### src/rtl/uart_byte_transceiver.sv
// Full-duplex 8N1 UART byte engine: serialises TX_DATA on START_FLAG, deserialises UART_RXD into RX_DATA.
// TX frame 10*CLK_PER_BIT cycles, RX start detect 3 cycles; START_FLAG while TX busy is dropped, RDY marks both paths idle.
module uart_byte_transceiver #(
    parameter int CLK_PER_BIT = 434
) (
    input  logic       CLK,
    input  logic       RSTN,
    input  logic       UART_RXD,
    output logic       UART_TXD,
    input  logic       START_FLAG,
    input  logic [7:0] TX_DATA,
    output logic [7:0] RX_DATA,
    output logic       RDY,
    output logic       RX_ERR
);

    localparam int CW = $clog2(CLK_PER_BIT);
    localparam logic [CW-1:0] BIT_LAST  = CW'(CLK_PER_BIT - 1);
    localparam logic [CW-1:0] HALF_LAST = CW'(CLK_PER_BIT / 2 - 1);

    typedef enum logic [1:0] {
        TXS_IDLE,
        TXS_START,
        TXS_DATA,
        TXS_STOP
    } tx_state_t;

    typedef enum logic [2:0] {
        RXS_IDLE,
        RXS_START,
        RXS_DATA,
        RXS_STOP,
        RXS_WAIT_HIGH
    } rx_state_t;

    tx_state_t     tx_state_q, tx_state_d;
    logic [CW-1:0] tx_cnt_q, tx_cnt_d;
    logic [2:0]    tx_idx_q, tx_idx_d;
    logic [7:0]    tx_shift_q, tx_shift_d;
    logic          txd_q, txd_d;
    logic          tx_bit_end;

    rx_state_t     rx_state_q, rx_state_d;
    logic [CW-1:0] rx_cnt_q, rx_cnt_d;
    logic [2:0]    rx_idx_q, rx_idx_d;
    logic [7:0]    rx_shift_q, rx_shift_d;
    logic [7:0]    rx_data_q, rx_data_d;
    logic          rx_err_q, rx_err_d;
    logic [2:0]    rx_sync_q, rx_sync_d;
    logic          rx_line;
    logic          rx_fall;
    logic          rx_bit_end;
    logic          rx_half_end;

    // ------------------------------------------------------------------
    // TX path
    // ------------------------------------------------------------------
    always_ff @(posedge CLK or negedge RSTN) begin
        if (!RSTN) begin
            tx_state_q <= TXS_IDLE;
            tx_cnt_q   <= '0;
            tx_idx_q   <= 3'd0;
            tx_shift_q <= 8'h00;
            txd_q      <= 1'b1;
        end else begin
            tx_state_q <= tx_state_d;
            tx_cnt_q   <= tx_cnt_d;
            tx_idx_q   <= tx_idx_d;
            tx_shift_q <= tx_shift_d;
            txd_q      <= txd_d;
        end
    end

    assign tx_bit_end = (tx_cnt_q == BIT_LAST);

    always_comb begin
        tx_state_d = tx_state_q;
        tx_cnt_d   = tx_cnt_q;
        tx_idx_d   = tx_idx_q;
        tx_shift_d = tx_shift_q;
        case (tx_state_q)
            TXS_IDLE: begin
                tx_cnt_d = '0;
                if (START_FLAG) begin
                    tx_state_d = TXS_START;
                    tx_shift_d = TX_DATA;
                    tx_idx_d   = 3'd0;
                end
            end
            TXS_START: begin
                if (tx_bit_end) begin
                    tx_cnt_d   = '0;
                    tx_idx_d   = 3'd0;
                    tx_state_d = TXS_DATA;
                end else begin
                    tx_cnt_d = tx_cnt_q + 1'b1;
                end
            end
            TXS_DATA: begin
                if (tx_bit_end) begin
                    tx_cnt_d = '0;
                    if (tx_idx_q == 3'd7) begin
                        tx_state_d = TXS_STOP;
                    end else begin
                        tx_idx_d = tx_idx_q + 3'd1;
                    end
                end else begin
                    tx_cnt_d = tx_cnt_q + 1'b1;
                end
            end
            TXS_STOP: begin
                if (tx_bit_end) begin
                    tx_cnt_d   = '0;
                    tx_state_d = TXS_IDLE;
                end else begin
                    tx_cnt_d = tx_cnt_q + 1'b1;
                end
            end
            default: tx_state_d = TXS_IDLE;
        endcase
    end

    // Line level is registered from the upcoming state so UART_TXD is glitch-free.
    always_comb begin
        txd_d = 1'b1;
        case (tx_state_d)
            TXS_START: txd_d = 1'b0;
            TXS_DATA:  txd_d = tx_shift_q[tx_idx_d];
            default:   txd_d = 1'b1;
        endcase
    end

    assign UART_TXD = txd_q;

    // ------------------------------------------------------------------
    // RX path
    // ------------------------------------------------------------------
    always_comb begin
        rx_sync_d = {rx_sync_q[1:0], UART_RXD};
    end

    // [0],[1] are the synchroniser, [2] holds the previous synchronised level.
    assign rx_line     = rx_sync_q[1];
    assign rx_fall     = rx_sync_q[2] & ~rx_sync_q[1];
    assign rx_bit_end  = (rx_cnt_q == BIT_LAST);
    assign rx_half_end = (rx_cnt_q == HALF_LAST);

    always_ff @(posedge CLK or negedge RSTN) begin
        if (!RSTN) begin
            rx_sync_q  <= 3'b111;
            rx_state_q <= RXS_IDLE;
            rx_cnt_q   <= '0;
            rx_idx_q   <= 3'd0;
            rx_shift_q <= 8'h00;
            rx_data_q  <= 8'h00;
            rx_err_q   <= 1'b0;
        end else begin
            rx_sync_q  <= rx_sync_d;
            rx_state_q <= rx_state_d;
            rx_cnt_q   <= rx_cnt_d;
            rx_idx_q   <= rx_idx_d;
            rx_shift_q <= rx_shift_d;
            rx_data_q  <= rx_data_d;
            rx_err_q   <= rx_err_d;
        end
    end

    always_comb begin
        rx_state_d = rx_state_q;
        rx_cnt_d   = rx_cnt_q;
        rx_idx_d   = rx_idx_q;
        rx_shift_d = rx_shift_q;
        case (rx_state_q)
            RXS_IDLE: begin
                rx_cnt_d = '0;
                if (rx_fall) begin
                    rx_state_d = RXS_START;
                end
            end
            RXS_START: begin
                if (rx_half_end) begin
                    rx_cnt_d   = '0;
                    rx_idx_d   = 3'd0;
                    rx_state_d = rx_line ? RXS_IDLE : RXS_DATA;
                end else begin
                    rx_cnt_d = rx_cnt_q + 1'b1;
                end
            end
            RXS_DATA: begin
                if (rx_bit_end) begin
                    rx_cnt_d   = '0;
                    rx_shift_d = {rx_line, rx_shift_q[7:1]};
                    if (rx_idx_q == 3'd7) begin
                        rx_state_d = RXS_STOP;
                    end else begin
                        rx_idx_d = rx_idx_q + 3'd1;
                    end
                end else begin
                    rx_cnt_d = rx_cnt_q + 1'b1;
                end
            end
            RXS_STOP: begin
                if (rx_bit_end) begin
                    rx_cnt_d   = '0;
                    rx_state_d = rx_line ? RXS_IDLE : RXS_WAIT_HIGH;
                end else begin
                    rx_cnt_d = rx_cnt_q + 1'b1;
                end
            end
            RXS_WAIT_HIGH: begin
                rx_cnt_d = '0;
                if (rx_line) begin
                    rx_state_d = RXS_IDLE;
                end
            end
            default: begin
                rx_cnt_d   = '0;
                rx_state_d = RXS_IDLE;
            end
        endcase
    end

    // A false start leaves both RX_DATA and RX_ERR untouched.
    always_comb begin
        rx_data_d = rx_data_q;
        rx_err_d  = rx_err_q;
        if (rx_state_q == RXS_START && rx_half_end && !rx_line) begin
            rx_err_d = 1'b0;
        end
        if (rx_state_q == RXS_STOP && rx_bit_end) begin
            if (rx_line) begin
                rx_data_d = rx_shift_q;
            end else begin
                rx_err_d = 1'b1;
            end
        end
    end

    assign RX_DATA = rx_data_q;
    assign RX_ERR  = rx_err_q;
    assign RDY     = (rx_state_q == RXS_IDLE) && (tx_state_q == TXS_IDLE);

endmodule

### config.mk
export PLATFORM = ihp-sg13g2
export DESIGN_NAME = uart_byte_transceiver
export DESIGN_NICKNAME = d
export VERILOG_FILES = /design/src/rtl/uart_byte_transceiver.sv
export SDC_FILE = /design/constraint.sdc
export NUM_CORES = 1
export LEC_CHECK = 0
export CAP_MARGIN = 10
export CORE_ASPECT_RATIO = 0.9
export CORE_MARGIN = 18
export CORE_UTILIZATION = 61
export CTS_CLUSTER_DIAMETER = 80
export DETAILED_ROUTE_END_ITERATION = 10
export DONT_BUFFER_PORTS = 1
export PLACE_DENSITY = 0.91
export SLEW_MARGIN = 25
export SYNTH_ARGS = -nofsm -noshare
export SYNTH_HDL_FRONTEND = slang
export SYNTH_SLANG_ARGS = --single-unit
### constraint.sdc
create_clock -name CLK -period 1.8 [get_ports CLK]
set_input_delay 0.36 -clock CLK [delete_from_list [all_inputs] [get_ports CLK]]
set_output_delay 0.36 -clock CLK [all_outputs]
set_load 0.02 [all_outputs]
== Yosys cells after proc, flatten, opt, wreduce, memory -nomap -nowiden ==
Index checks and enable logic that the tools add are counted.

* Output and inout port bits: 11
* Register bits after elaboration: 58
* Bits of input ports: 12

* Bitwise gates (word level): 2
* $lt $le $gt $ge: 1
* Multiplexer cells: 35
* Reductions and logical operators: 15
* Equality and inequality tests: 21
* Add/sub/neg operators: 4

{| class="wikitable"
|+ Operators with widths
! kind !! number
|-
| $mux 3 || 14
|-
| $pmux 9 s2 || 2
|-
| $mux 9 || 3
|-
| $add 9x1->9 const B || 2
|-
| $eq 9x9->1 const B || 2
|-
| $pmux 3 s5 || 1
|-
| $ne 2x2->1 const B || 7
|-
| $mux 2 || 6
|-
| $eq 3x3->1 const B || 3
|-
| $eq 9x8->1 const B || 1
|-
| $pmux 3 s3 || 1
|-
| $pmux 2 s4 || 1
|-
| $add 3x1->3 const B || 2
|-
| $eq 2x2->1 const B || 3
|-
| $eq 3x2->1 const B || 2
|-
| $pmux 3 s2 || 1
|-
| $reduce_and 2->1 || 3
|-
| $reduce_and 6->1 || 1
|-
| $eq 2x1->1 const B || 2
|-
| $logic_and 1x1->1 || 4
|-
| $lt 3x4->1 const B || 1
|-
| $mux 1 || 4
|-
| $reduce_and 4->1 || 1
|-
| $bmux 1 s3 || 1
|-
| other kinds (10) || 10
|}

== Longest topological paths before layout ==
Gate-level depths: netlist of run 1.

* Depth in word-level cells: 7
* Gate-level depth with buffers: 9

== Least setup slack after synthesis of run 1 ==
Ideal clock, no wire load.

* Kind: reg-to-reg
* From: register tx_cnt_q[1]
* To: register txd_q, in the netlist UART_TXD
* Slack: 0.347 ns
* Data required time: 1.680 ns
* Arrival: 1.332 ns
* Path buffers: 0
* Library setup time: 0.120 ns
* Cell stages (with the launch flop): 9
* Cell sequence: dfrbpq_1 > or2_1 > nor4_2 > mux2_1 > a21o_2 > inv_4 > mux2_1 > or3_1 > nand4_1

* Word-level cells in the longest chain between the ends: 6

{| class="wikitable"
|+ Ends and longest elaborated chain
! element !! RTL line !! RTL
|-
| start: declaration || 37 || <nowiki>logic [CW-1:0] tx_cnt_q, tx_cnt_d;</nowiki>
|-
| start signal: assignment || 67 || <nowiki>tx_cnt_q <= tx_cnt_d;</nowiki>
|-
| $eq 9x9->1 * || 74 || <nowiki>assign tx_bit_end = (tx_cnt_q == BIT_LAST);</nowiki>
|-
| $mux 3, on equally long branches || 100, 91 ||
|-
| $pmux 3 s3 * || 81 || <nowiki>case (tx_state_q)</nowiki>
|-
| via tx_idx_d[0] || 38 || <nowiki>logic [2:0] tx_idx_q, tx_idx_d;</nowiki>
|-
| $bmux 1 s3 * || 128 || <nowiki>TXS_DATA: txd_d = tx_shift_q[tx_idx_d];</nowiki>
|-
| $mux 1 (not written as such) * || 128 ||
|-
| $pmux 1 s2 * || 126 || <nowiki>case (tx_state_d)</nowiki>
|-
| end signal: assignment || 70 || <nowiki>txd_q <= txd_d;</nowiki>
|-
| end: declaration || 40 || <nowiki>logic txd_q, txd_d;</nowiki>
|}

Mark *: on every way through the listed nets, which the timed path passes. The rest lies on a longest branch. The select of a mux whose other input is x is not followed.
A chain may end at the register's enable or synchronous reset.

== Worst setup path after layout of run 1 ==
* From: register tx_cnt_q[1]
* To: register txd_q, in the netlist UART_TXD

* Word-level cells in the longest chain between the ends: 6

{| class="wikitable"
|+ Ends and longest elaborated chain
! element !! RTL line
|-
| $eq 9x9->1 * || 74
|-
| $mux 3, on equally long branches || 100, 91
|-
| $pmux 3 s3 || 81
|-
| $bmux 1 s3 || 128
|-
| $mux 1 (not written as such) || 128
|-
| $pmux 1 s2 * || 126
|}

Mark *: on every way between the ends. The rest lies on a longest branch, timed or not. The select of a mux whose other input is x is not followed.

==> impl_metrics.tcl, run 1 <==
set metrics [dict create \
    outcome "finished, violations left" \
    failed_checks "max-fanout violations" \
    drc 0 \
    timing.clock.skew_ns 0.00496 \
    well_tap_count 0 \
    peak_freq_mhz 627 \
    post_drt_wl_per_cell_um 25.4 \
    drive_gt1_share_pct 7.69 \
    overall_fraction_of_global_route_tracks_in_use_pct 6.88 \
    ios 23 \
    clk_transition_reported_paths_ns 0.03 \
    clock_tree.root_cell "buf_4" \
    power-per-cell-area_mw_per_mm2 576 \
    number_of_violations_of_the_max_capacitance_limit 0 \
    final_antenna_net_count 0 \
    initial_utilization_pct 63.2 \
    netlist.top_cell.by_area "dfrbpq_1" \
    post_synth_main_area_contributors "dfrbpq_1 57%, mux2_1 9.8%, nor2_1 4.9%" \
    wl_final_um 7270 \
    synthTopCellsByCount "58 x dfrbpq_1, 34 x nor2_1, 27 x mux2_1, 19 x nand2_1, 14 x inv_1" \
    path_max_fanout 6 \
    grt_overflow 0 \
    register_to_register_path_depth 8 \
    worst_pin_slew_ns 0.320 \
    final_hpwl_dp_um 4980 \
    crit_type "flop to flop" \
    drt_first_iter_violations 133 \
    synth_top_flop_cell "dfrbpq_1" \
    synth.avg_cell_area_um2 19.1 \
    num_rows 22 \
    ys_seq_elements 58 \
    vias_after_detailed_routing 1898 \
    worst_ep_arrival_time_ns 1.80 \
    fill_cells 331 \
    timing.final.hold_violations 0 \
    timing.critical_path.required_ns 2.00 \
    setup_viol_count_final 0 \
    core_region_area_mm2 0.00790 \
    sequential_fraction_of_the_synthesis_area_pct 56.9 \
    floorplan.die_area_mm2 0.0160 \
    power.leakage_nw 194 \
    initial_antenna_violation_count 0 \
    r2r_start "tx_cnt_q[1]" \
    yosys_warnings 1 \
    critical_path.endpoint_type "flop" \
    placement.io_buffers 0 \
    diodes 0 \
    cts_h_tree_depth 4 \
    postCtsHoldBufs 0 \
    first_pass_grt_wire_length_um 12000 \
    finalNetCount 294 \
    worst_slew_margin_rel_pct 87.2 \
    reg2reg_slack_ns 0.20 \
    cts.sinks 58 \
    setup_repair_after_global_routing_missed_its_margin "no" \
    yosys.area.top_type_share_pct 56.9 \
    clock_tree_from_tritoncts "built" \
    post_cts_resize_count 0 \
    die_h_um 122 \
    synthCells 262 \
    cts_made_buffers 17 \
    timing.rr.end "UART_TXD" \
    multi_input_comb_area_mm2 0.00200 \
    worstSetupEndpoint "UART_TXD" \
    crit_start "tx_cnt_q[1]" \
    drv_slew 0 \
    routed_vias_inst 6.64 \
    dieWidth_um 131 \
    areaGrowthSynthToFinish_pct 8.36 \
    largest_net_degree_at_the_start_of_global_routing 59 \
    first_global_vias 1951 \
    post-synth-top-count-cell "dfrbpq_1" \
    ys_types 31 \
    cts-root-to-sink-buffers 2 \
    synth_area_mm2 0.00499 \
    layout_min_cycle_time_ns 1.60 \
    vdd.ir_drop.worst_mv 2.97 \
    ff_latch_area_mm2 0.00284 \
    dr.pass1.iters 4 \
    gpl.final_weighted_congestion 0.453 \
    drv_fanout 1 \
    finalPower_w 0.00312 \
    worst_setup_path_start_kind "flop" \
    setup_total_negative_slack_ns 0 \
    postSynthNetCount 274 \
    insertion_delay_ns 0.33 \
    post_route_hold_slack_ns 0.0849 \
    post_cts_repair_timing_setup_buffer_count 0 \
    post-route-period-util_pct 88.6 \
    min_path_type "primary input to flop" \
]
## cell type report
cell class                      instances  share of cell area, %
Clock buffer                           17                   7.24
Multi-Input combinational cell        182                   37.0
Clock inverter                          6                  0.604
Inverter                               15                   1.61
Sequential cell                        58                   52.5
Timing Repair Buffer                    8                   1.07
## critical path, stage by stage (launching register included)
cell and delay (ns):
dfrbpq_1 0.21, or2_1 0.13, nor4_2 0.24, buf_1 0.19, nor2b_1 0.22, xnor2_1 0.13
nor4_1 0.18, a22oi_1 0.11, nand4_1 0.06
## layer usage
| metal | track usage [%] | routed length (um) | part of all wire (%) |
|---|---|---|---|
| Metal2 | 19.6 | 4090 | 56 |
| Metal3 | 9.38 | 2880 | 40 |
| Metal4 | 0.250 | 298 | 4.1 |
| Metal5 | 0 | 0 | 0 |
## power breakdown
| part | total [W] | internal [W] | switching (W) |
|---|---|---|---|
| clock network | 0.00104 | 0.000677 | 0.000368 |
| logic | 0.000221 | 0.0000863 | 0.000135 |
| registers | 0.00185 | 0.00180 | 0.0000457 |
## layout by cell type, fill, tap and decap left out, drive strengths merged
cell,synthesis,final
nor4,3,3
xnor2,13,13
nand3,11,11
nand3b,2,2
xor2,5,5
buf,7,25
nor3,3,3
mux2,27,27
or4,2,2
nand4,5,5
nand2,19,19
and2,7,7
dfrbpq,58,58
nand2b,6,6
a21oi,10,10
a21o,4,4
inv,15,21
a221oi,3,3
and3,2,2
or3,2,2
a22oi,4,4
nor2,35,35
nor2b,5,5
or2,3,3
o21ai,11,11
## worst min path at each step
stage | slack (ns) | cells past startpoint | start | to
2_1_floorplan | 0.18 | 0 | rx_sync_q[0] | rx_sync_q[1]
3_5_place_dp | 0.19 | 0 | rx_sync_q[0] | rx_sync_q[1]
4_1_cts | 0.08 | 1 | UART_RXD | rx_sync_q[0]
3_3_place_gp | 0.18 | 0 | rx_sync_q[0] | rx_sync_q[1]
5_1_grt | 0.06 | 1 | UART_RXD | rx_sync_q[0]
6_report | 0.08 | 1 | UART_RXD | rx_sync_q[0]
## registers in the layout (all words and copies together), names as in the netlist, 3 cells and up
name	cells
RX_DATA	8
rx_cnt_q	9
rx_idx_q	3
rx_shift_q	8
rx_state_q	3
rx_sync_q	3
tx_cnt_q	9
tx_idx_q	3
tx_shift_q	8
## metrics by stage
stage | util (%) | cell area, um2 | std cells | setup slack, ns
after floorplan | - | 4990 | 262 | 0.347
after global routing | 68.5 | 5410 | 286 | 0.0338
after CTS | 68.5 | 5410 | 286 | 0.248
after detailed placement | 63.1 | 4990 | 263 | 0.241
after global placement | 63.1 | 4990 | 263 | 0.375
final | 68.5 | 5410 | 286 | 0.204
## cell families (layout without fill, tap and decap cells)
kind of cell / after synthesis / after routing / share of synthesized area (%)
AO/OA/AOI/OAI: 32 / 32 / 6.61
XOR/XNOR: 18 / 18 / 5.23
buffers and inverters: 22 / 46 / 3.05
flip-flops: 58 / 58 / 56.9
multiplexers: 27 / 27 / 9.81
AND/OR/NAND/NOR: 105 / 105 / 18.4
No activity file was read; power rests on OpenSTA's default activity.
==> run 2: changes to the inputs <==
--- a/config.mk
+++ b/config.mk
@@ -8,11 +8,11 @@
 export CAP_MARGIN = 10
 export CORE_ASPECT_RATIO = 0.9
 export CORE_MARGIN = 18
-export CORE_UTILIZATION = 61
+export CORE_UTILIZATION = 25
 export CTS_CLUSTER_DIAMETER = 80
 export DETAILED_ROUTE_END_ITERATION = 10
 export DONT_BUFFER_PORTS = 1
-export PLACE_DENSITY = 0.91
+export PLACE_DENSITY = 0.41
 export SLEW_MARGIN = 25
 export SYNTH_ARGS = -nofsm -noshare
 export SYNTH_HDL_FRONTEND = slang
==> constraint.sdc (replaced) <==
create_clock -name CLK -period 1.6 [get_ports CLK]
set_input_delay 0.32 -clock CLK [delete_from_list [all_inputs] [get_ports CLK]]
set_output_delay 0.32 -clock CLK [all_outputs]
set_load 0.02 [all_outputs]
==> run 2 against run 1 <==
Effect of this change:
- the run still ends with max-fanout violations unresolved
- register-to-register slack is essentially flat
- sequential cell count unchanged
- largest cell class unchanged
- wire length up 4.8%
- sequential power rose by 12%
- clock skew barely moved
- die area grew 97%
==> impl_metrics.tcl, run 2 (synthesized netlist as in run 1, its figures left out) <==
set metrics [dict create \
    drive_gt1_share_pct 7.93 \
    critical_path.endpoint_type "flop" \
    min_path_type "primary input to flop" \
    finalNetCount 298 \
    critical_path.most_common_cell "mux2_1" \
    crit_type "flop to flop" \
    finalPower_w 0.00439 \
    initial_antenna_violation_count 0 \
    power.leakage_nw 898 \
    final_hpwl_dp_um 5160 \
    worst_slew_margin_rel_pct 87.5 \
    reg2reg_slack_ns 0.19 \
    use_metal3_pct 6.18 \
    postCtsHoldBufs 0 \
    worst_pin_slew_ns 0.313 \
    metal2_track_utilization_from_global_routing_pct 8.68 \
    timing.clock.skew_ns 0.00486 \
    worstHoldPathCells 1 \
    insertion_delay_ns 0.29 \
    well_tap_count 0 \
    drv_slew 0 \
    clock_tree.root_cell "buf_8" \
    timing.final.hold_violations 0 \
    core_region_area_mm2 0.0196 \
    outcome "finished, violations left" \
    post_cts_resize_count 0 \
    worst_ep_arrival_time_ns 1.57 \
    grt_overflow 0 \
    crit_path_cell_trace "or2_1 > nor4_2 > mux2_1 > a21o_2 > inv_4 > mux2_1 > or3_1 > nand4_1" \
    layout_min_cycle_time_ns 1.41 \
    setup_repair_after_global_routing_missed_its_margin "no" \
    r2r_start "tx_cnt_q[1]" \
    initial_utilization_pct 25.4 \
    setup_viol_count_final 0 \
    hp-start "UART_RXD" \
    routed_vias_inst 6.47 \
    overall_fraction_of_global_route_tracks_in_use_pct 3.65 \
    diodes 0 \
    cts-root-to-sink-buffers 2 \
    areaGrowthSynthToFinish_pct 16.1 \
    post_cts_repair_timing_setup_buffer_count 0 \
    gpl.final_weighted_congestion 0.447 \
    placement.io_buffers 0 \
    power-per-cell-area_mw_per_mm2 758 \
    num_rows 35 \
    fill_cells 1296 \
    vias_after_detailed_routing 1877 \
    post_drt_wl_per_cell_um 26.3 \
    mostFrequentLayoutCell "dfrbpq_1" \
    cts.sinks 58 \
    cts_h_tree_depth 4 \
    clk_transition_reported_paths_ns 0.03 \
    timing.critical_path.slowest_cell_delay_ns 0.22 \
    dr.pass1.iters 4 \
    clock_tree_from_tritoncts "built" \
    global_route.peak_usage_layer "Metal2" \
    reg_top3 "rx_cnt_q: 9 flops, tx_cnt_q: 9 flops" \
    setup_total_negative_slack_ns 0 \
    post-route-period-util_pct 88.0 \
    floorplan.die_area_mm2 0.0315 \
    hold_path_end "rx_sync_q[0]" \
    worst_setup_path_start_kind "flop" \
    number_of_violations_of_the_max_capacitance_limit 0 \
    drv_fanout 1 \
    final_antenna_net_count 0 \
    vdd.ir_drop.worst_mv 12.8 \
    timing.critical_path.required_ns 1.77 \
    cts_made_buffers 17 \
    timing.rr.end "UART_TXD" \
    first_global_vias 2061 \
    largest_net_degree_at_the_start_of_global_routing 59 \
    path_max_fanout 5 \
    dieWidth_um 185 \
    drt_first_iter_violations 92 \
    ios 23 \
    drc 0 \
    peak_freq_mhz 710 \
    critical-path-slowest-cell "mux2_1" \
    final_cell_mix "58 x dfrbpq_1, 34 x nor2_1, 27 x mux2_1, 20 x inv_1, 19 x nand2_1" \
    register_to_register_path_depth 8 \
    gr-usage-metal4_pct 0 \
    failed_checks "max-fanout violations" \
    die_h_um 170 \
    first_pass_grt_wire_length_um 12700 \
    wl_final_um 7620 \
]
## run 2: changes by cell type in the layout (fill, tap and decap cells not counted)
cell / previous run / this run
buf_8: 16 / 1
buf_2: 0 / 1
buf_1: 8 / 11
buf_4: 1 / 0
buf_16: 0 / 16
## run 2: layout make-up
type	count	area (um2)	area share [%]
inverter	15	87.1	1.50
timing repair buffer	12	88.9	1.53
multi-input combinational	182	2000	34.5
sequential	58	2840	49.0
clock inverter	6	32.7	0.563
clock buffer	17	749	12.9
## run 2: layer usage
metal | vias up | routed length, um
Metal2 | 874 | 4090
Metal5 | - | 0
Metal4 | 0 | 48
Metal1 | 993 | -
Metal3 | 10 | 3480
## run 2: how the worst max path moves through the flow
| stage | slack (ns) | end | from |
|---|---|---|---|
| global placement | 0.21 | UART_TXD | tx_cnt_q[6] |
| detailed placement | 0.19 | UART_TXD | tx_cnt_q[1] |
| finish | 0.19 | UART_TXD | tx_cnt_q[1] |
| global route | 0.03 | UART_TXD | tx_cnt_q[6] |
| CTS | 0.17 | RDY | tx_state_q[1] |
| floorplan | 0.15 | UART_TXD | tx_cnt_q[1] |
## run 2: critical path: cells and delay by family (launching register included)
family	cells	cell delay, ns
and+or+nand+nor	4	0.51
muxes	2	0.37
DFF	1	0.20
AOI/OAI and AO/OA	1	0.17
buffers and inverters	1	0.04
## run 2: report_power, final
| part | switching (W) | internal (W) | total [W] |
|---|---|---|---|
| combinational | 0.000147 | 0.000105 | 0.000252 |
| clock | 0.000561 | 0.00150 | 0.00206 |
| sequential | 0.0000473 | 0.00203 | 0.00208 |
## run 2: metrics by stage
stage / utilization [%] / setup slack (ns) / hold slack [ns] / instance area, um2 / cells
2_1_floorplan: - / 0.147 / 0.184 / 4990 / 262
3_3_place_gp: 25.6 / 0.213 / 0.184 / 5020 / 267
3_5_place_dp: 25.6 / 0.188 / 0.184 / 5020 / 267
4_1_cts: 29.6 / 0.167 / 0.0541 / 5800 / 290
5_1_grt: 29.6 / 0.0262 / 0.0427 / 5800 / 290
6_report: 29.6 / 0.192 / 0.0786 / 5800 / 290
